Note: the PDK is modified. The flow below ran on ASAP7 with modified .lib files, in which the cells' delays, pin capacitances and power were randomly rescaled. The results are therefore not those of the original ASAP7. The other PDK files (.lef, .gds, wire RC) are unchanged.

===== src/rtl/down_counter_pkg.sv =====
// Shared constants for the push-button down counter.
// LED bit positions are named here so the up counter can reuse them.
package down_counter_pkg;

  localparam int LEDR_UF   = 0;
  localparam int LEDR_ZERO = 1;

  localparam int DB_MIN_CYCLES = 2;

endpackage


===== src/rtl/down_counter_button_debounce.sv =====
// Two-flop synchronizer, stable-sample debouncer and press detector.
// Reusable for any active-low board push-button.
module button_debounce #(
  parameter int DEBOUNCE_CYCLES = 500000
) (
  input  logic CLOCK_50,
  input  logic rst_n,
  input  logic btn_n_async,
  output logic btn_db,
  output logic press
);
  import down_counter_pkg::*;

  localparam int CW =
    (DEBOUNCE_CYCLES < DB_MIN_CYCLES)
      ? 1 : $clog2(DEBOUNCE_CYCLES);
  localparam logic [CW-1:0] LAST =
    CW'(DEBOUNCE_CYCLES - 1);

  logic          r_s1;
  logic          r_s2;
  logic          r_db;
  logic          r_db_d;
  logic [CW-1:0] r_cnt;

  always_ff @(posedge CLOCK_50) begin
    if (!rst_n) begin
      r_s1   <= 1'b1;
      r_s2   <= 1'b1;
      r_db   <= 1'b1;
      r_db_d <= 1'b1;
      r_cnt  <= '0;
    end else begin
      r_s1   <= btn_n_async;
      r_s2   <= r_s1;
      r_db_d <= r_db;
      if (r_s2 == r_db) begin
        r_cnt <= '0;
      end else if (r_cnt == LAST) begin
        r_db  <= r_s2;
        r_cnt <= '0;
      end else begin
        r_cnt <= r_cnt + CW'(1);
      end
    end
  end

  assign btn_db = r_db;
  // Falling edge of the debounced level only.
  assign press  = r_db_d & ~r_db;

endmodule


===== src/rtl/down_counter.sv =====
// Board-level down counter: KEY[1] decrements, SW loads a preset,
// LEDG shows the count, LEDR flags sticky underflow and zero.
module down_counter #(
  parameter int               WIDTH           = 4,
  parameter int               DEBOUNCE_CYCLES = 500000,
  parameter logic [WIDTH-1:0] RESET_VALUE     = 4'hF
) (
  input  logic             CLOCK_50,
  input  logic [1:0]       KEY,
  input  logic [WIDTH:0]   SW,
  output logic [WIDTH-1:0] LEDG,
  output logic [1:0]       LEDR
);
  import down_counter_pkg::*;

  logic             w_rst_n;
  logic             w_press;
  logic             w_btn_db;
  logic             w_dec;
  logic             w_load;
  logic [WIDTH-1:0] w_load_val;

  logic [WIDTH:0]   r_sw_s1;
  logic [WIDTH:0]   r_sw_s2;
  logic [WIDTH-1:0] r_count;
  logic             r_uf;

  assign w_rst_n = KEY[0];

  button_debounce #(
    .DEBOUNCE_CYCLES(DEBOUNCE_CYCLES)
  ) u_key1 (
    .CLOCK_50   (CLOCK_50),
    .rst_n      (w_rst_n),
    .btn_n_async(KEY[1]),
    .btn_db     (w_btn_db),
    .press      (w_press)
  );

  // A press pulse always coincides with a low debounced level.
  assign w_dec      = w_press & ~w_btn_db;
  assign w_load     = r_sw_s2[WIDTH];
  assign w_load_val = r_sw_s2[WIDTH-1:0];

  always_ff @(posedge CLOCK_50) begin
    if (!w_rst_n) begin
      r_sw_s1 <= '0;
      r_sw_s2 <= '0;
      r_count <= RESET_VALUE;
      r_uf    <= 1'b0;
    end else begin
      r_sw_s1 <= SW;
      r_sw_s2 <= r_sw_s1;
      if (w_load) begin
        r_count <= w_load_val;
      end else if (w_dec) begin
        r_count <= r_count - WIDTH'(1);
        if (r_count == '0) begin
          r_uf <= 1'b1;
        end
      end
    end
  end

  assign LEDG            = r_count;
  assign LEDR[LEDR_UF]   = r_uf;
  assign LEDR[LEDR_ZERO] = (r_count == '0);

endmodule


===== config.mk =====
export PLATFORM = asap7
export DESIGN_NAME = down_counter
export DESIGN_NICKNAME = d
export VERILOG_FILES = /design/src/rtl/down_counter_pkg.sv /design/src/rtl/down_counter_button_debounce.sv /design/src/rtl/down_counter.sv
export SDC_FILE = /design/constraint.sdc
export NUM_CORES = 1
export LEC_CHECK = 0
export BUFFER_PORTS_ARGS = -buffer_cell BUFx2_ASAP7_75t_R
export CAP_MARGIN = 15
export CORE_ASPECT_RATIO = 1.4
export CORE_MARGIN = 2.5
export CORE_UTILIZATION = 53
export CORNER = TC
export DETAILED_ROUTE_END_ITERATION = 12
export PLACE_DENSITY_LB_ADDON = 0.05
export SLEW_MARGIN = 20
export SYNTH_ARGS = -nofsm -noshare
export SYNTH_HDL_FRONTEND = slang
export SYNTH_SLANG_ARGS = --single-unit
export TC_NLDM_LIB_FILES = /design/modified/asap7sc7p5t_AO_RVT_TT_nldm_211120.lib /design/modified/asap7sc7p5t_INVBUF_RVT_TT_nldm_220122.lib /design/modified/asap7sc7p5t_OA_RVT_TT_nldm_211120.lib /design/modified/asap7sc7p5t_SIMPLE_RVT_TT_nldm_211120.lib /design/modified/asap7sc7p5t_SEQ_RVT_TT_nldm_220123.lib

===== constraint.sdc =====
# times in ps, capacitances in fF
create_clock -name CLOCK_50 -period 345 [get_ports CLOCK_50]
set_input_delay 34.5 -clock CLOCK_50 [delete_from_list [all_inputs] [get_ports CLOCK_50]]
set_output_delay 34.5 -clock CLOCK_50 [all_outputs]
set_load 2 [all_outputs]

===== asap7_excerpts/config.mk =====
# Excerpt of asap7/config.mk
# The design's config.mk overrides what is set with ?=.
export DONT_USE_CELLS          = *x1p*_ASAP7* *xp*_ASAP7*
export DONT_USE_CELLS          += SDF* ICG*
export PLACE_DENSITY ?= 0.60
export MIN_ROUTING_LAYER       ?= M2
export MIN_CLK_ROUTING_LAYER   ?= M4
export MAX_ROUTING_LAYER       ?= M7

===== asap7_excerpts/tech.lef =====
# Excerpt of asap7/lef/asap7_tech_1x_201209.lef
LAYER M2
  TYPE ROUTING ;
  DIRECTION HORIZONTAL ;
  WIDTH 0.018 ;
  PITCH 0.045 0.036 ;
END M2
LAYER M3
  TYPE ROUTING ;
  DIRECTION VERTICAL ;
  PITCH 0.036 ;
  WIDTH 0.018 ;
END M3
LAYER M4
  TYPE ROUTING ;
  DIRECTION HORIZONTAL ;
  PITCH 0.048 ;
  WIDTH 0.024 ;
END M4
LAYER M5
  TYPE ROUTING ;
  DIRECTION VERTICAL ;
  PITCH 0.048 ;
  WIDTH 0.024 ;
END M5
LAYER M6
  TYPE ROUTING ;
  DIRECTION HORIZONTAL ;
  PITCH 0.064 ;
  WIDTH 0.032 ;
END M6
LAYER M7
  TYPE ROUTING ;
  DIRECTION VERTICAL ;
  PITCH 0.064 ;
  WIDTH 0.032 ;
  TYPE ROUTING ;
  DIRECTION VERTICAL ;
END M7
# Excerpt of asap7/lef/asap7sc7p5t_28_R_1x_220121a.lef
SITE asap7sc7p5t
  CLASS CORE ;
  SIZE 0.054 BY 0.270 ;
END asap7sc7p5t

===== asap7_excerpts/setRC.tcl =====
# Excerpt of asap7/setRC.tcl
# Resistance in kohm and capacitance in fF, per um of wire. Final timing uses extracted values instead.
set_layer_rc -layer M2 -resistance 4.62311E-02 -capacitance 1.84542E-01
set_layer_rc -layer M3 -resistance 3.63251E-02 -capacitance 1.53955E-01
set_layer_rc -layer M4 -resistance 2.03083E-02 -capacitance 1.89434E-01
set_layer_rc -layer M5 -resistance 1.93005E-02 -capacitance 1.71593E-01
set_layer_rc -layer M6 -resistance 1.18619E-02 -capacitance 1.76146E-01
set_layer_rc -layer M7 -resistance 1.25311E-02 -capacitance 1.47030E-01
set_wire_rc -signal -resistance 3.23151E-02 -capacitance 1.73323E-01
set_wire_rc -clock -resistance 5.13971E-02 -capacitance 1.44549E-01

===== asap7_excerpts/modified/cells.lib =====
/* modified .lib: these are not the original PDK's values */
/* Excerpt of the modified library that the flow read. It holds, for a selection of cell families,
   the type with the most total area after synthesis of the first run. Some cells of the worst setup
   path after layout of the first run are included. Delay tables are given for some arcs of that
   path, cut to the rows and columns near its slews and loads. The other tables are samples, cut to
   their first index points. Units and nominal conditions, the same in each file, are given once.
   Everything else is left out. */
/* /design/modified/asap7sc7p5t_AO_RVT_TT_nldm_211120.lib (modified) */
library (asap7sc7p5t_AO_RVT_TT_nldm_211120) {
  delay_model : table_lookup;
  capacitive_load_unit (1,ff);
  leakage_power_unit : "1pW";
  time_unit : "1ps";
  voltage_unit : "1V";
  nom_voltage : 0.7;
  lu_table_template (delay_template_7x7_x1) {
    variable_1 : input_net_transition;
    variable_2 : total_output_net_capacitance;
  }
  cell (AO31x2_ASAP7_75t_R) {
    area : 0.23328;
    leakage_power () {
      value : 164.766;
    }
    pin (Y) {
      direction : output;
      function : "(A1 * A2 * A3) + (B)";
      timing () {
        related_pin : "A1";
        timing_sense : positive_unate;
        timing_type : combinational;
        cell_rise (delay_template_7x7_x1) {
          index_1 ("5, 10, 20");
          index_2 ("1.44, 2.88, 5.76");
          values ( \
            "17.695, 20.8523, 26.3228", \
            "18.8533, 22.0041, 27.4744", \
            "21.4312, 24.5786, 30.0414" \
          );
        }
      }
    }
    pin (A1) {
      direction : input;
      capacitance : 0.775292;
      rise_capacitance : 0.766836;
      fall_capacitance : 0.775292;
    }
    pin (A2) {
      direction : input;
      capacitance : 0.721658;
      rise_capacitance : 0.721658;
      fall_capacitance : 0.720293;
    }
    pin (A3) {
      direction : input;
      capacitance : 0.714455;
      rise_capacitance : 0.714455;
      fall_capacitance : 0.712467;
    }
    pin (B) {
      direction : input;
      capacitance : 0.638242;
      rise_capacitance : 0.638242;
      fall_capacitance : 0.637382;
    }
  }
}
/* /design/modified/asap7sc7p5t_INVBUF_RVT_TT_nldm_220122.lib (modified) */
library (asap7sc7p5t_INVBUF_RVT_TT_nldm_211120) {
  lu_table_template (delay_template_7x7_x1) {
    variable_1 : input_net_transition;
    variable_2 : total_output_net_capacitance;
  }
  cell (BUFx2_ASAP7_75t_R) {
    area : 0.0729;
    leakage_power () {
      value : 155.526;
    }
    pin (Y) {
      direction : output;
      function : "A";
    }
    pin (A) {
      direction : input;
      capacitance : 0.480851;
      rise_capacitance : 0.480851;
      fall_capacitance : 0.480807;
    }
  }
  cell (BUFx3_ASAP7_75t_R) {
    area : 0.08748;
    pin (Y) {
      direction : output;
      function : "A";
      timing () {
        related_pin : "A";
        timing_sense : positive_unate;
        timing_type : combinational;
        cell_fall (delay_template_7x7_x1) {
          index_1 ("20, 40, 80");
          index_2 ("2.88, 5.76, 11.52");
          values ( \
            "35.1428, 40.5606, 49.9903", \
            "44.3085, 49.906, 59.6172", \
            "56.996, 62.92, 72.9634" \
          );
        }
      }
    }
    pin (A) {
      direction : input;
      capacitance : 0.566631;
      rise_capacitance : 0.566631;
      fall_capacitance : 0.566609;
    }
  }
  cell (INVx1_ASAP7_75t_R) {
    area : 0.04374;
    leakage_power () {
      value : 69.0644;
    }
    pin (Y) {
      direction : output;
      function : "!A";
      timing () {
        related_pin : "A";
        timing_sense : negative_unate;
        timing_type : combinational;
        cell_rise (delay_template_7x7_x1) {
          index_1 ("5, 10, 20");
          index_2 ("0.72, 1.44, 2.88");
          values ( \
            "9.60094, 13.6793, 21.6499", \
            "12.0921, 16.1461, 24.0649", \
            "16.1145, 21.2234, 29.4188" \
          );
        }
      }
    }
    pin (A) {
      direction : input;
      capacitance : 0.495942;
      rise_capacitance : 0.495942;
      fall_capacitance : 0.495718;
    }
  }
}
/* /design/modified/asap7sc7p5t_OA_RVT_TT_nldm_211120.lib (modified) */
library (asap7sc7p5t_OA_RVT_TT_nldm_211120) {
  lu_table_template (delay_template_7x7_x1) {
    variable_1 : input_net_transition;
    variable_2 : total_output_net_capacitance;
  }
  cell (OAI21x1_ASAP7_75t_R) {
    area : 0.11664;
    leakage_power () {
      value : 212.929;
    }
    pin (Y) {
      direction : output;
      function : "(!A1 * !A2) + (!B)";
      timing () {
        related_pin : "A1";
        timing_sense : negative_unate;
        timing_type : combinational;
        cell_rise (delay_template_7x7_x1) {
          index_1 ("5, 10, 20");
          index_2 ("0.72, 1.44, 2.88");
          values ( \
            "9.29844, 11.8633, 16.9535", \
            "10.6637, 13.2543, 18.3767", \
            "13.4957, 16.2207, 21.3609" \
          );
        }
      }
    }
    pin (A1) {
      direction : input;
      capacitance : 0.967788;
      rise_capacitance : 0.967788;
      fall_capacitance : 0.954434;
    }
    pin (A2) {
      direction : input;
      capacitance : 0.828672;
      rise_capacitance : 0.828672;
      fall_capacitance : 0.828607;
    }
    pin (B) {
      direction : input;
      capacitance : 1.0881;
      rise_capacitance : 1.08624;
      fall_capacitance : 1.0881;
    }
  }
}
/* /design/modified/asap7sc7p5t_SIMPLE_RVT_TT_nldm_211120.lib (modified) */
library (asap7sc7p5t_SIMPLE_RVT_TT_nldm_211120) {
  lu_table_template (delay_template_7x7_x1) {
    variable_1 : input_net_transition;
    variable_2 : total_output_net_capacitance;
  }
  power_lut_template (power_template_7x7_x1) {
    variable_1 : input_transition_time;
    variable_2 : total_output_net_capacitance;
  }
  cell (AND3x1_ASAP7_75t_R) {
    area : 0.08748;
    leakage_power () {
      value : 96.7296;
    }
    pin (Y) {
      direction : output;
      function : "(A * B * C)";
      timing () {
        related_pin : "C";
        timing_sense : positive_unate;
        timing_type : combinational;
        cell_rise (delay_template_7x7_x1) {
          index_1 ("10, 20");
          index_2 ("0.72, 1.44, 2.88");
          values ( \
            "35.9409, 41.4795, 51.0419", \
            "38.533, 44.0571, 53.5964" \
          );
        }
      }
    }
    pin (A) {
      direction : input;
      capacitance : 0.595653;
      rise_capacitance : 0.594993;
      fall_capacitance : 0.595653;
    }
    pin (B) {
      direction : input;
      capacitance : 0.558545;
      rise_capacitance : 0.558545;
      fall_capacitance : 0.546512;
    }
    pin (C) {
      direction : input;
      capacitance : 0.557813;
      rise_capacitance : 0.557813;
      fall_capacitance : 0.54467;
    }
  }
  cell (NAND2x1_ASAP7_75t_R) {
    area : 0.08748;
    leakage_power () {
      value : 67.5143;
    }
    pin (Y) {
      direction : output;
      function : "(!A) + (!B)";
      timing () {
        related_pin : "B";
        timing_sense : negative_unate;
        timing_type : combinational;
        cell_rise (delay_template_7x7_x1) {
          index_1 ("20, 40");
          index_2 ("0.72, 1.44, 2.88");
          values ( \
            "15.3047, 19.2969, 26.0492", \
            "20.4423, 25.8891, 34.3691" \
          );
        }
      }
      internal_power () {
        related_pin : "B";
        rise_power (power_template_7x7_x1) {
          index_1 ("5, 10");
          index_2 ("0.72, 1.44, 2.88");
          values ( \
            "0.232674, 0.24193, 0.249426", \
            "0.22352, 0.230772, 0.23916" \
          );
        }
      }
    }
    pin (A) {
      direction : input;
      capacitance : 0.970379;
      rise_capacitance : 0.970379;
      fall_capacitance : 0.934892;
    }
    pin (B) {
      direction : input;
      capacitance : 0.970524;
      rise_capacitance : 0.969066;
      fall_capacitance : 0.970524;
    }
  }
  cell (NOR2x1_ASAP7_75t_R) {
    area : 0.08748;
    leakage_power () {
      value : 70.574;
    }
    pin (Y) {
      direction : output;
      function : "(!A * !B)";
      timing () {
        related_pin : "A";
        timing_sense : negative_unate;
        timing_type : combinational;
        cell_rise (delay_template_7x7_x1) {
          index_1 ("5, 10, 20");
          index_2 ("0.72, 1.44");
          values ( \
            "8.07165, 10.5117", \
            "9.37932, 11.8386", \
            "11.4555, 14.1921" \
          );
        }
      }
      internal_power () {
        related_pin : "B";
        rise_power (power_template_7x7_x1) {
          index_1 ("5, 10");
          index_2 ("0.72, 1.44");
          values ( \
            "0.289663, 0.29534", \
            "0.280479, 0.289215" \
          );
        }
      }
    }
    pin (A) {
      direction : input;
      capacitance : 0.981333;
      rise_capacitance : 0.944468;
      fall_capacitance : 0.981333;
    }
    pin (B) {
      direction : input;
      capacitance : 0.996836;
      rise_capacitance : 0.996836;
      fall_capacitance : 0.994416;
    }
  }
  cell (OR3x1_ASAP7_75t_R) {
    area : 0.08748;
    leakage_power () {
      value : 96.8108;
    }
    pin (Y) {
      direction : output;
      function : "(A) + (B) + (C)";
    }
    pin (A) {
      direction : input;
      capacitance : 0.496868;
      rise_capacitance : 0.496868;
      fall_capacitance : 0.495106;
    }
    pin (B) {
      direction : input;
      capacitance : 0.464572;
      rise_capacitance : 0.455064;
      fall_capacitance : 0.464572;
    }
    pin (C) {
      direction : input;
      capacitance : 0.464812;
      rise_capacitance : 0.454417;
      fall_capacitance : 0.464812;
    }
  }
  cell (OR5x1_ASAP7_75t_R) {
    area : 0.11664;
    pin (Y) {
      direction : output;
      function : "(A) + (B) + (C) + (D) + (E)";
      timing () {
        related_pin : "E";
        timing_sense : positive_unate;
        timing_type : combinational;
        cell_fall (delay_template_7x7_x1) {
          index_1 ("20, 40, 80");
          index_2 ("1.44, 2.88, 5.76");
          values ( \
            "73.5879, 83.7069, 100.191", \
            "78.0974, 88.2022, 104.685", \
            "84.9518, 95.1976, 111.832" \
          );
        }
      }
    }
    pin (A) {
      direction : input;
      capacitance : 0.433995;
      rise_capacitance : 0.433995;
      fall_capacitance : 0.432849;
    }
    pin (B) {
      direction : input;
      capacitance : 0.39452;
      rise_capacitance : 0.384851;
      fall_capacitance : 0.39452;
    }
    pin (C) {
      direction : input;
      capacitance : 0.393125;
      rise_capacitance : 0.383179;
      fall_capacitance : 0.393125;
    }
    pin (D) {
      direction : input;
      capacitance : 0.393654;
      rise_capacitance : 0.383914;
      fall_capacitance : 0.393654;
    }
    pin (E) {
      direction : input;
      capacitance : 0.424993;
      rise_capacitance : 0.414548;
      fall_capacitance : 0.424993;
    }
  }
  cell (XOR2x2_ASAP7_75t_R) {
    area : 0.16038;
    leakage_power () {
      value : 179.471;
    }
    pin (Y) {
      direction : output;
      function : "(A * !B) + (!A * B)";
      timing () {
        related_pin : "A";
        timing_sense : positive_unate;
        timing_type : combinational;
        when : "!B";
        cell_rise (delay_template_7x7_x1) {
          index_1 ("5, 10");
          index_2 ("1.44, 2.88");
          values ( \
            "19.0378, 22.2665", \
            "20.0348, 23.2613" \
          );
        }
      }
    }
    pin (A) {
      direction : input;
      capacitance : 0.727461;
      rise_capacitance : 0.662926;
      fall_capacitance : 0.727461;
    }
    pin (B) {
      direction : input;
      capacitance : 0.767904;
      rise_capacitance : 0.767904;
      fall_capacitance : 0.761826;
    }
  }
}
/* /design/modified/asap7sc7p5t_SEQ_RVT_TT_nldm_220123.lib (modified) */
library (asap7sc7p5t_SEQ_RVT_TT_nldm_220123) {
  lu_table_template (delay_template_7x7) {
    variable_1 : input_net_transition;
    variable_2 : total_output_net_capacitance;
  }
  power_lut_template (passive_power_template_7x1) {
    variable_1 : input_transition_time;
  }
  cell (DFFHQNx1_ASAP7_75t_R) {
    area : 0.2916;
    leakage_power () {
      value : 284.874;
    }
    pin (QN) {
      direction : output;
      function : "IQN";
      timing () {
        related_pin : "CLK";
        timing_sense : non_unate;
        timing_type : rising_edge;
        cell_fall (delay_template_7x7) {
          index_1 ("20, 40, 80");
          index_2 ("1.44, 2.88");
          values ( \
            "63.4289, 72.9079", \
            "69.8465, 79.3236", \
            "78.6662, 88.1484" \
          );
        }
      }
    }
    pin (CLK) {
      direction : input;
      capacitance : 0.379789;
      rise_capacitance : 0.379574;
      fall_capacitance : 0.379789;
      internal_power () {
        when : "(!D * !QN)";
        fall_power (passive_power_template_7x1) {
          index_1 ("5, 10");
          values ( \
            "0.573837, 0.570405" \
          );
        }
      }
    }
    pin (D) {
      direction : input;
      capacitance : 0.447058;
      rise_capacitance : 0.447058;
      fall_capacitance : 0.444565;
    }
    ff (IQN,IQNN) {
      clocked_on : "CLK";
      next_state : "!D";
    }
  }
}

Results with the modified .lib:
# The excerpt's cells in the synthesized netlist of the first run
# synth_cells_by_type
cell_type	count	total_area_um2
DFFHQNx1	38	11.081
NAND2x1	12	1.050
NOR2x1	11	0.962
AND3x1	10	0.875
OR3x1	10	0.875
XOR2x2	5	0.802
BUFx2	10	0.729
AO31x2	3	0.700
INVx1	15	0.656
OAI21x1	5	0.583
OR5x1	3	0.350
BUFx3	1	0.087
types not in the excerpt (15)	44	5.205
total	167	23.955

# Slew, load and delay along the final worst setup path of the first run
# With extracted wires. A load is pins plus wire; the timer also models wire resistance, so a delay can differ from the table's value at that load.
# layout_launch
kind	reg2reg
launch_clk_at_ps	76.7
# layout_arcs
cell_type	arc	edges	wire_delay_in_ps	in_slew_ps	load_fF	arc_delay_ps	t_out_ps
DFFHQNx1	CLK->QN	rise->fall	0.0	47.1	1.59	72.3	149.1
OR5x1	E->Y	fall->fall	0.1	29.8	3.49	89.3	238.5
BUFx3	A->Y	fall->fall	0.2	51.0	5.14	51.9	290.6
OR3x1	C->Y	fall->fall	0.7	26.3	1.75	51.7	343.0
NAND2x1	B->Y	fall->rise	0.1	26.8	0.82	17.6	360.7
AND3x1	C->Y	rise->rise	0.1	18.1	0.58	37.0	397.7
# layout_path_end
arrival_time_ps	397.8
t_required_ps	405.6
path_slack_ps	7.8

Results with the modified .lib:
==> metrics, run 1 <==
worst setup path startpoint u_key1.r_cnt[4]$_SDFF_PP0_; Worst setup EP type flop; Starting Density roughly 56%; worst setup margin a little under 8 ps; Avg WL per Cell 1.40 um; Num CTS Buffers 5; share of the synthesized area in the top cell type 46.3%; Fin Clk Skew about 6.3 ps; outcome finished, final reports clean; Crit path arrival time roughly 400 ps; CTS Sinks 38; Yosys reg bits 38; clock-pin slew on the worst setup and hold paths 47 ps; M3 layer wire length in the routed design ~170 um; Post-Syn Area about 24 um^2; die area roughly 140 um^2; Synth cell types 27; Reg2Reg Depth 5; area growth from synthesis to layout 16.3%; ANT cells 0; vias in the first global route ~1,400; reg-to-reg startpoint u_key1.r_cnt[4]$_SDFF_PP0_; Logic pwr share 5.5%; Place WS 8.04 ps; GRT Util Overall 3.30%; Yosys warning count 1; top-count cell post-synth DFFHQNx1; Synth top cells by count 38 x DFFHQNx1, 15 x INVx1, 12 x NAND2x1; die height approximately 13 um; cell taking the most area after synthesis DFFHQNx1; Hold Path Class in -> reg; Power Internal between 150 and 200 uW; Routed WL between 300 and 400 um; DIE WIDTH 10.7 um; Clk pwr share between 20% and 30%; DRC errors left 0; P_leak ~0.028 uW; Root Driver BUFx2; fin crit period 337 ps; Final setup viols 0; 1st-iter DRT viols 29; H-tree depth 2; final hold violations 0; GRT overflow 0; IO Pins 14; Tightest Pin Transition 126 ps; reg-to-reg slack, setup 8 ps; Final nets just over 200; critical path required time approximately 400 ps; post-DP HPWL ~270 um; critical path startpoint category flop; ANT nets after route 0; async set or reset register ratio after synthesis 0%; final setup TNS 0 ps; pin count of the biggest net entering global routing 18; # port buffers 13; Fmax 2970 MHz; Post-synth top flop DFFHQNx1; Flop pwr share approximately two thirds; syn nets ~180; clk buf depth 2; DR vias between 1,000 and 1,500; Pre-antenna DRT Iters 3; capture point of the worst reg-to-reg path u_key1.r_cnt[7]$_SDFF_PP0_; Final GP Congestion about 0.5; maxcap violations 0; Vias/cell ~5.6; Sw Pwr ~45 uW; first-pass GRT wire length 603 um; core area ~42 um^2; P per Cell Area 7310 nW/um^2; fin crit share between 90 and 100%; post-synthesis sequential area ratio approximately 46%; relative slew slack between 60% and 70%; Skew-Pair Late Insertion Delay about 77 ps; Max Slew Vio Count 0; Critical path destination u_key1.r_cnt[7]$_SDFF_PP0_; maximum vdd drop roughly 3.7 mV; worst-path fanout max 6; Net Sw Frac between 20% and 30%; share of cells above drive strength 1 between 30% and 40%; RSZ-0062 raised after global routing no; Area contributors post-synth DFFHQNx1 46%, NAND2x1 4.4%, NOR2x1 4.0%, AND3x1 3.7%, OR3x1 3.7%; kind of critical path reg -> reg; routed wire length on M4 27 um; WL M2 137 um; Avg Inst Size Synth approximately 0.14 um^2; synthesized instance count between 150 and 200; # rows 28; post-CTS sizing 0; CTS tree done
[power by group through the flow]
| stage | clock, uW | combinational, uW | sequential, uW |
|---|---|---|---|
| 2_1_floorplan | 0 | 8.54 | 139 |
| 3_3_place_gp | 0 | 9.74 | 139 |
| 3_5_place_dp | 0 | 9.94 | 139 |
| 4_1_cts | 59.9 | 11.3 | 133 |
| 5_1_grt | 64.0 | 12.2 | 134 |
| 6_report | 58.9 | 11.3 | 133 |
[worst min path at each step]
| stage | startpoint | endpoint | cells past startpoint |
|---|---|---|---|
| 3_5_place_dp | r_sw_s1[2]$_SDFF_PN0_ | r_sw_s2[2]$_SDFF_PN0_ | 1 |
| 6_report | KEY[0] | u_key1.r_s2$_SDFF_PN1_ | 3 |
| 2_1_floorplan | SW[0] | r_sw_s1[0]$_SDFF_PN0_ | 1 |
| 4_1_cts | KEY[0] | u_key1.r_s2$_SDFF_PN1_ | 3 |
| 5_1_grt | SW[1] | r_sw_s1[1]$_SDFF_PN0_ | 3 |
| 3_3_place_gp | r_sw_s1[2]$_SDFF_PN0_ | r_sw_s2[2]$_SDFF_PN0_ | 1 |
[through the flow]
step	utilization [%]	instances	cell area, um^2	total power (uW)	hold WS (ps)
after floorplan	-	167	24.0	147	46.9
after global placement	62.7	238	26.6	149	48.4
after detailed placement	62.7	238	26.6	149	50.3
after CTS	65.4	253	27.7	205	4.40
after global routing	65.6	254	27.8	210	2.52
final	65.6	254	27.8	204	6.03
[cells by family (layout without fill, tap and decap cells)]
kind of cell	after synthesis	after routing	share of synthesized area [%]
AO/OA/AOI/OAI	17	18	10.2
XOR/XNOR	7	7	4.69
buffers and inverters	28	58	7.85
flip-flops	38	38	46.3
AND/OR/NAND/NOR	77	77	31.0
[layout by cell type (no fill, tap or decap), drive strengths merged]
| cell type | count |
|---|---|
| BUF | 40 |
| DFFHQN | 38 |
| INV | 18 |
| AND3 | 15 |
| NAND2 | 12 |
| AND2 | 12 |
| NOR2 | 11 |
| OR3 | 10 |
| OR4 | 8 |
| XOR2 | 5 |
| OAI21 | 5 |
| AND4 | 3 |
| AO21 | 3 |
| OR5 | 3 |
| OA21 | 3 |
| AO31 | 3 |
| XNOR2 | 2 |
| AO211 | 2 |
| OR2 | 2 |
| NOR3 | 1 |
| AOI21 | 1 |
| OA211 | 1 |
[metal layers]
layer / GRT usage, % / part of all wire (%) / up-vias
M7: 0 / 0 / -
M6: 0 / 0 / 0
M5: 1.58 / 5.6 / 0
M4: 1.50 / 7.6 / 19
M3: 6.40 / 48 / 55
M2: 6.65 / 39 / 747
M1: - / - / 614
[state kept, by name (all words and copies together) (netlist names)]
register       cells
u_key1.r_cnt      19
r_sw_s1            5
u_key1.r_s2        1
LEDG               4
r_sw_s2            5
u_key1.r_s1        1
u_key1.r_db_d      1
r_uf               1
u_key1.btn_db      1
[layout make-up]
cell class	instances	area [um^2]
Clock buffer	5	0.365
Clock inverter	3	0.248
Fill cell	240	14.6
Inverter	15	0.656
Multi-Input combinational cell	102	11.1
Sequential cell	38	11.1
Tap cell	56	1.63
Timing Repair Buffer	35	2.77
[critical path, stage by stage (launching register included)]
cell and delay (ps):
DFFHQNx1 72, OR5x1 89, BUFx3 52, OR3x1 52
NAND2x1 18, AND3x1 37
[what timing repair did]
item / 4_1_cts / 5_1_grt
hold endpoints to repair: 9 / 0
endpoints found under the setup margin: 0 / 14
hold buffers: 7 / 0
setup buffers: 0 / 0
Note: power is estimated with default switching activity, not from simulation.
==> inputs of run 2 (changes only) <==
CORE_ASPECT_RATIO = 1.1   (was 1.4)
CTS_CLUSTER_DIAMETER = 20   (was not set)
REMOVE_ABC_BUFFERS = 1   (was not set)
Results with the modified .lib:
==> metrics, run 2 (synthesis results as in run 1) <==
outcome finished, final reports clean (unchanged); vias in the first global route 1,348 (was 1,428); final instance area 27.8 um^2 (about the same); Fin Clk Skew 7.21 ps (was 6.27 ps); relative slew slack 61.1% (was 60.6%); Tightest Pin Transition 125 ps (was 126 ps); Avg WL per Cell 1.43 um (was 1.40 um); fin crit share 97.5% (was 97.7%); # port buffers 13 (unchanged); ANT cells 0 (unchanged); Vias/cell 5.78 (was 5.65); Final nets 206 (was 205); Max Slew Vio Count 0 (unchanged); first-pass GRT wire length 585 um (was 603 um); Final GP Congestion 0.493 (was 0.490); Net Sw Frac 22.2% (about the same); placed cell area 26.4 um^2 (was 26.6 um^2); Worst setup EP type flop (unchanged); pin count of the biggest net entering global routing 18 (unchanged); hold slack 7.70 ps (was 6.03 ps); GRT overflow 0 (unchanged); Skew-Pair Late Insertion Delay 77 ps (about the same); area growth from synthesis to layout 16.1% (was 16.3%); worst-path fanout max 6 (unchanged); Pre-antenna DRT Iters 2 (was 3); die area 138 um^2 (about the same); Largest regs u_key1.r_cnt (19), r_sw_s1 (5), r_sw_s2 (5) (unchanged); critical path startpoint category flop (unchanged); DIE WIDTH 11.4 um (was 10.7 um); Fmax 2970 MHz (about the same); fill cell count 233 (was 240); clock-pin slew on the worst setup and hold paths 47 ps (about the same); # rows 25 (was 28); Num CTS Buffers 5 (unchanged); max reg flops 19 (unchanged); RSZ-0062 raised after global routing yes (was no); Final setup viols 0 (unchanged); reg-to-reg startpoint u_key1.r_cnt[0]$_SDFF_PP0_ (was u_key1.r_cnt[4]$_SDFF_PP0_); hold wc startpoint SW[3] (was KEY[0]); Sw Pwr 45.3 uW (was 45.2 uW); ANT nets after route 0 (unchanged); Clk pwr share 28.9% (about the same); Routed WL 356 um (was 355 um); final setup TNS 0 ps (unchanged); commonest non-fill, non-tap cell in the layout DFFHQNx1 (unchanged); Flop pwr share 65.5% (about the same); P per Cell Area 7320 nW/um^2 (was 7310 nW/um^2); Power Internal 158 uW (about the same); Root Driver BUFx2 (unchanged); CTS tree done (unchanged); Hold Path Class in -> reg (unchanged); fin crit period 336 ps (was 337 ps); maximum vdd drop 1.73 mV (was 3.70 mV); H-tree depth 2 (unchanged); 1st-iter DRT viols 24 (was 29); critical path required time 425 ps (was 406 ps); Starting Density 55.7% (was 56.4%); worst setup path startpoint u_key1.r_cnt[0]$_SDFF_PP0_ (was u_key1.r_cnt[4]$_SDFF_PP0_); commonest cells after routing, fill and taps aside 38 x DFFHQNx1, 25 x BUFx2, 15 x INVx1, 15 x BUFx3, 12 x NAND2x1 (unchanged); clk buf depth 2 (unchanged); CTS Sinks 38 (unchanged); GRT Util Overall 3.18% (was 3.30%); final hold violations 0 (unchanged); kind of critical path reg -> reg (unchanged); Crit path arrival time 416 ps (was 398 ps); DR vias 1,439 (was 1,435); Logic pwr share 5.5% (about the same); share of cells above drive strength 1 39.7% (was 39.4%); IO Pins 14 (unchanged); die height 12.1 um (was 13.0 um); core area 43.0 um^2 (was 42.5 um^2); DRC errors left 0 (unchanged); post-DP HPWL 255 um (was 267 um); P_leak 0.0283 uW (was 0.0278 uW); Reg with most FFs u_key1.r_cnt (unchanged); maxcap violations 0 (unchanged)
-- run 2: changes by cell type in the layout (fill, tap and decap cells not counted) --
| cell | change |
|---|---|
| BUFx6f | +1 |
-- run 2: final cells by class --
class	count	area (um^2)	share of cell area, %
Clock buffer	5	0.365	1.31
Inverter	15	0.656	2.36
Clock inverter	3	0.248	0.891
Tap cell	50	1.46	5.24
Sequential cell	38	11.1	39.8
Timing Repair Buffer	36	2.92	10.5
Multi-Input combinational cell	102	11.1	39.9
-- run 2: metrics by stage --
step | instances | util, % | total power [uW] | worst slack (ps)
after floorplan | 154 | - | 146 | -19.0
after global placement | 231 | 61.3 | 149 | 15.0
after detailed placement | 231 | 61.3 | 149 | 7.60
after CTS | 246 | 63.9 | 205 | 0.559
after global routing | 249 | 64.7 | 210 | -0.641
final | 249 | 64.7 | 204 | 8.59
-- run 2: what timing repair did --
| action | CTS | global route |
|---|---|---|
| endpoints found under the hold margin | 9 | 0 |
| hold buffers | 7 | 0 |
| resized for setup | 0 | 1 |
| setup buffers | 0 | 2 |
| pin swaps | 1 | 2 |
| endpoints found under the setup margin | 3 | 16 |
| cloned | 0 | 1 |
-- run 2: path summary, 6_finish.rpt --
| path | endpoint | slack, ps | cells after the start |
|---|---|---|---|
| setup reg to reg | u_key1.r_cnt[16]$_SDFF_PP0_ | 9 | 4 |
| hold reg to reg | r_sw_s2[0]$_SDFF_PN0_ | 47 | 1 |
| setup / recovery | u_key1.r_cnt[16]$_SDFF_PP0_ | 9 | 4 |
| hold / removal | r_sw_s1[3]$_SDFF_PN0_ | 8 | 3 |
-- run 2: layer usage --
layer  track usage (%)  vias to the layer above  wire length [um]
M1                   -                      616                 -
M2                7.31                      766               163
M3                5.32                       45               153
M4                1.59                       12                24
M5                1.39                        0                14
M6                   0                        0                 0
M7                   0                        -                 0
-- run 2: worst max-delay path, stage by stage (launching register included) --
cell and delay (ps):
DFFHQNx1 69, OR5x1 93, OR4x1 84, OR4x1 61, AND3x2 31
-- run 2: power by group through the flow --
stage	combinational, uW	sequential [uW]	clock [uW]
global placement	9.81	139	0
floorplan	6.42	139	0
CTS	11.3	133	60.1
finish	11.3	133	58.9
detailed placement	9.91	139	0
global route	12.0	134	64.1
==> inputs of run 3 (changes only) <==
CELL_PAD_IN_SITES_DETAIL_PLACEMENT = 2   (was not set)
CELL_PAD_IN_SITES_GLOBAL_PLACEMENT = 2   (was not set)
CORE_UTILIZATION = 40   (was 53)
clock period = 350 ps   (was 345 ps; I/O delays follow)
Results with the modified .lib:
==> metrics, run 3 (synthesis results as in run 1) <==
outcome finished, final reports clean (unchanged); relative slew slack 60.8% (was 61.1%); reg-to-reg startpoint u_key1.r_cnt[0]$_SDFF_PP0_ (unchanged); final cell count without fillers 256 (was 249); worst setup margin 12.6 ps (was 8.59 ps); P per Cell Area 7790 nW/um^2 (was 7320 nW/um^2); Worst setup EP type flop (unchanged); pin count of the biggest net entering global routing 18 (unchanged); die area 162 um^2 (was 138 um^2); CTS tree done (unchanged); kind of critical path reg -> reg (unchanged); GRT overflow 0 (unchanged); Reg2Reg Depth 4 (unchanged); share of cells above drive strength 1 39.4% (was 39.7%); Final GP Congestion 0.522 (was 0.493); Final setup viols 0 (unchanged); commonest cells after routing, fill and taps aside 38 x DFFHQNx1, 25 x BUFx2, 16 x BUFx3 (was 38 x DFFHQNx1, 25 x BUFx2, 15 x INVx1, 15 x BUFx3, 12 x NAND2x1); Root Driver BUFx2 (unchanged); H-tree depth 2 (unchanged); final hold violations 0 (unchanged); clk buf depth 2 (unchanged); maxcap violations 0 (unchanged); Starting Density 42.0% (was 55.7%); 1st-iter DRT viols 17 (was 24); fin crit share 96.4% (was 97.5%); Fmax 2960 MHz (was 2970 MHz); Fin Clk Skew 6.44 ps (was 7.21 ps); area growth from synthesis to layout 17.3% (was 16.1%); maximum vdd drop 1.35 mV (was 1.73 mV); reg-to-reg slack, setup 13 ps (was 9 ps); fin crit period 337 ps (was 336 ps); fill cell count 377 (was 233); post-CTS sizing 0 (unchanged); Hold Path Class in -> reg (unchanged); Skew-Pair Late Insertion Delay 77 ps (about the same); GRT Util Overall 3.43% (was 3.18%); final setup TNS 0 ps (unchanged); vias in the first global route 1,569 (was 1,348); die height 13.1 um (was 12.1 um); Inst Count DP 240 (was 231); DIE WIDTH 12.4 um (was 11.4 um); Total Power 219 uW (was 204 uW); ANT nets after route 0 (unchanged); # port buffers 13 (unchanged); # rows 29 (was 25); CTS Sinks 38 (unchanged); ANT cells 0 (unchanged); Hold Path Depth 3 (unchanged); hold wc startpoint SW[1] (was SW[3]); post-DP HPWL 330 um (was 255 um); Hold EP r_sw_s1[1]$_SDFF_PN0_ (was r_sw_s1[3]$_SDFF_PN0_); Max Slew Vio Count 0 (unchanged); Avg WL per Cell 1.64 um (was 1.43 um); critical path required time 428 ps (was 425 ps); P_leak 0.0282 uW (was 0.0283 uW); M3 layer wire length in the routed design 219 um (was 153 um); RSZ-0062 raised after global routing no (was yes); Final nets 205 (was 206); Num CTS Buffers 5 (unchanged); Tightest Pin Transition 126 ps (was 125 ps); Crit path arrival time 416 ps (about the same); Reg with most FFs u_key1.r_cnt (unchanged); core area 57.1 um^2 (was 43.0 um^2); Routed WL 421 um (was 356 um); commonest non-fill, non-tap cell in the layout DFFHQNx1 (unchanged); Max Used Layer M5 (unchanged); routed wire length on M4 25 um (was 24 um); Largest regs u_key1.r_cnt (19), r_sw_s1 (5), r_sw_s2 (5) (unchanged); Final Util 49.2% (was 64.7%); clock-pin slew on the worst setup and hold paths 46 ps (was 47 ps); first-pass GRT wire length 717 um (was 585 um); worst-path fanout max 6 (unchanged); critical path startpoint category flop (unchanged); Pre-antenna DRT Iters 2 (unchanged); IO Pins 14 (unchanged); Vias/cell 5.57 (was 5.78); max reg flops 19 (unchanged); WL M2 161 um (was 163 um); Place WS 15.9 ps (was 7.60 ps); DRC errors left 0 (unchanged); DR vias 1,425 (was 1,439); capture point of the worst reg-to-reg path u_key1.r_cnt[18]$_SDFF_PP0_ (was u_key1.r_cnt[16]$_SDFF_PP0_)
==> run 3: cell types whose count changed in the layout (fill, tap and decap cells not counted), sizes merged <==
cell  previous run  this run
INV             18        16
BUF             41        43
OA21             3         2
==> run 3: worst max-delay path by stage <==
stage / start / to / slack [ps]
6_report: u_key1.r_cnt[0]$_SDFF_PP0_ / u_key1.r_cnt[18]$_SDFF_PP0_ / 13
5_1_grt: u_key1.r_cnt[0]$_SDFF_PP0_ / u_key1.r_cnt[13]$_SDFF_PP0_ / 2
4_1_cts: u_key1.r_cnt[2]$_SDFF_PP0_ / u_key1.r_cnt[18]$_SDFF_PP0_ / 9
3_5_place_dp: u_key1.r_cnt[4]$_SDFF_PP0_ / u_key1.r_cnt[16]$_SDFF_PP0_ / 16
3_3_place_gp: u_key1.r_cnt[4]$_SDFF_PP0_ / u_key1.r_cnt[13]$_SDFF_PP0_ / 21
2_1_floorplan: u_key1.r_cnt[0]$_SDFF_PP0_ / u_key1.r_cnt[11]$_SDFF_PP0_ / -14
==> run 3: area by class of cell <==
cell class	count	area, um^2	area share, %
Inverter	15	0.656	2.33
Multi-Input combinational cell	101	11.0	39.1
Sequential cell	38	11.1	39.4
Timing Repair Buffer	36	2.86	10.2
Clock buffer	7	0.744	2.65
Clock inverter	1	0.0875	0.311
Tap cell	58	1.69	6.02
==> run 3: what timing repair did <==
item                                   in CTS  in global routing
setup endpoints to repair                   0                  1
setup buffers                               0                  1
endpoints found under the hold margin       9                  0
hold buffers                                7                  0
==> run 3: stage by stage <==
step	hold WS (ps)	cell area (um^2)
6_report	8.81	28.1
5_1_grt	0.761	28.1
4_1_cts	4.97	28.0
3_5_place_dp	49.7	26.7
3_3_place_gp	48.4	26.7
2_1_floorplan	28.7	22.7
==> run 3: worst max-delay path: stages, from the launching register on <==
cell and delay, ps:
DFFHQNx1 70, OR5x1 91, OR4x1 84, OR4x1 62, AND3x2 31
==> run 3: power breakdown <==
part           leakage (uW)  switching [uW]  internal [uW]
sequential           0.0104            2.09            130
combinational        0.0167            4.56           6.46
clock               0.00115            37.5           38.7
==> run 3: layer usage <==
layer,up-vias,GRT usage [%]
M7,-,0
M6,0,0
M5,0,1.55
M4,14,1.46
M3,35,7.17
M2,764,6.43
M1,612,-
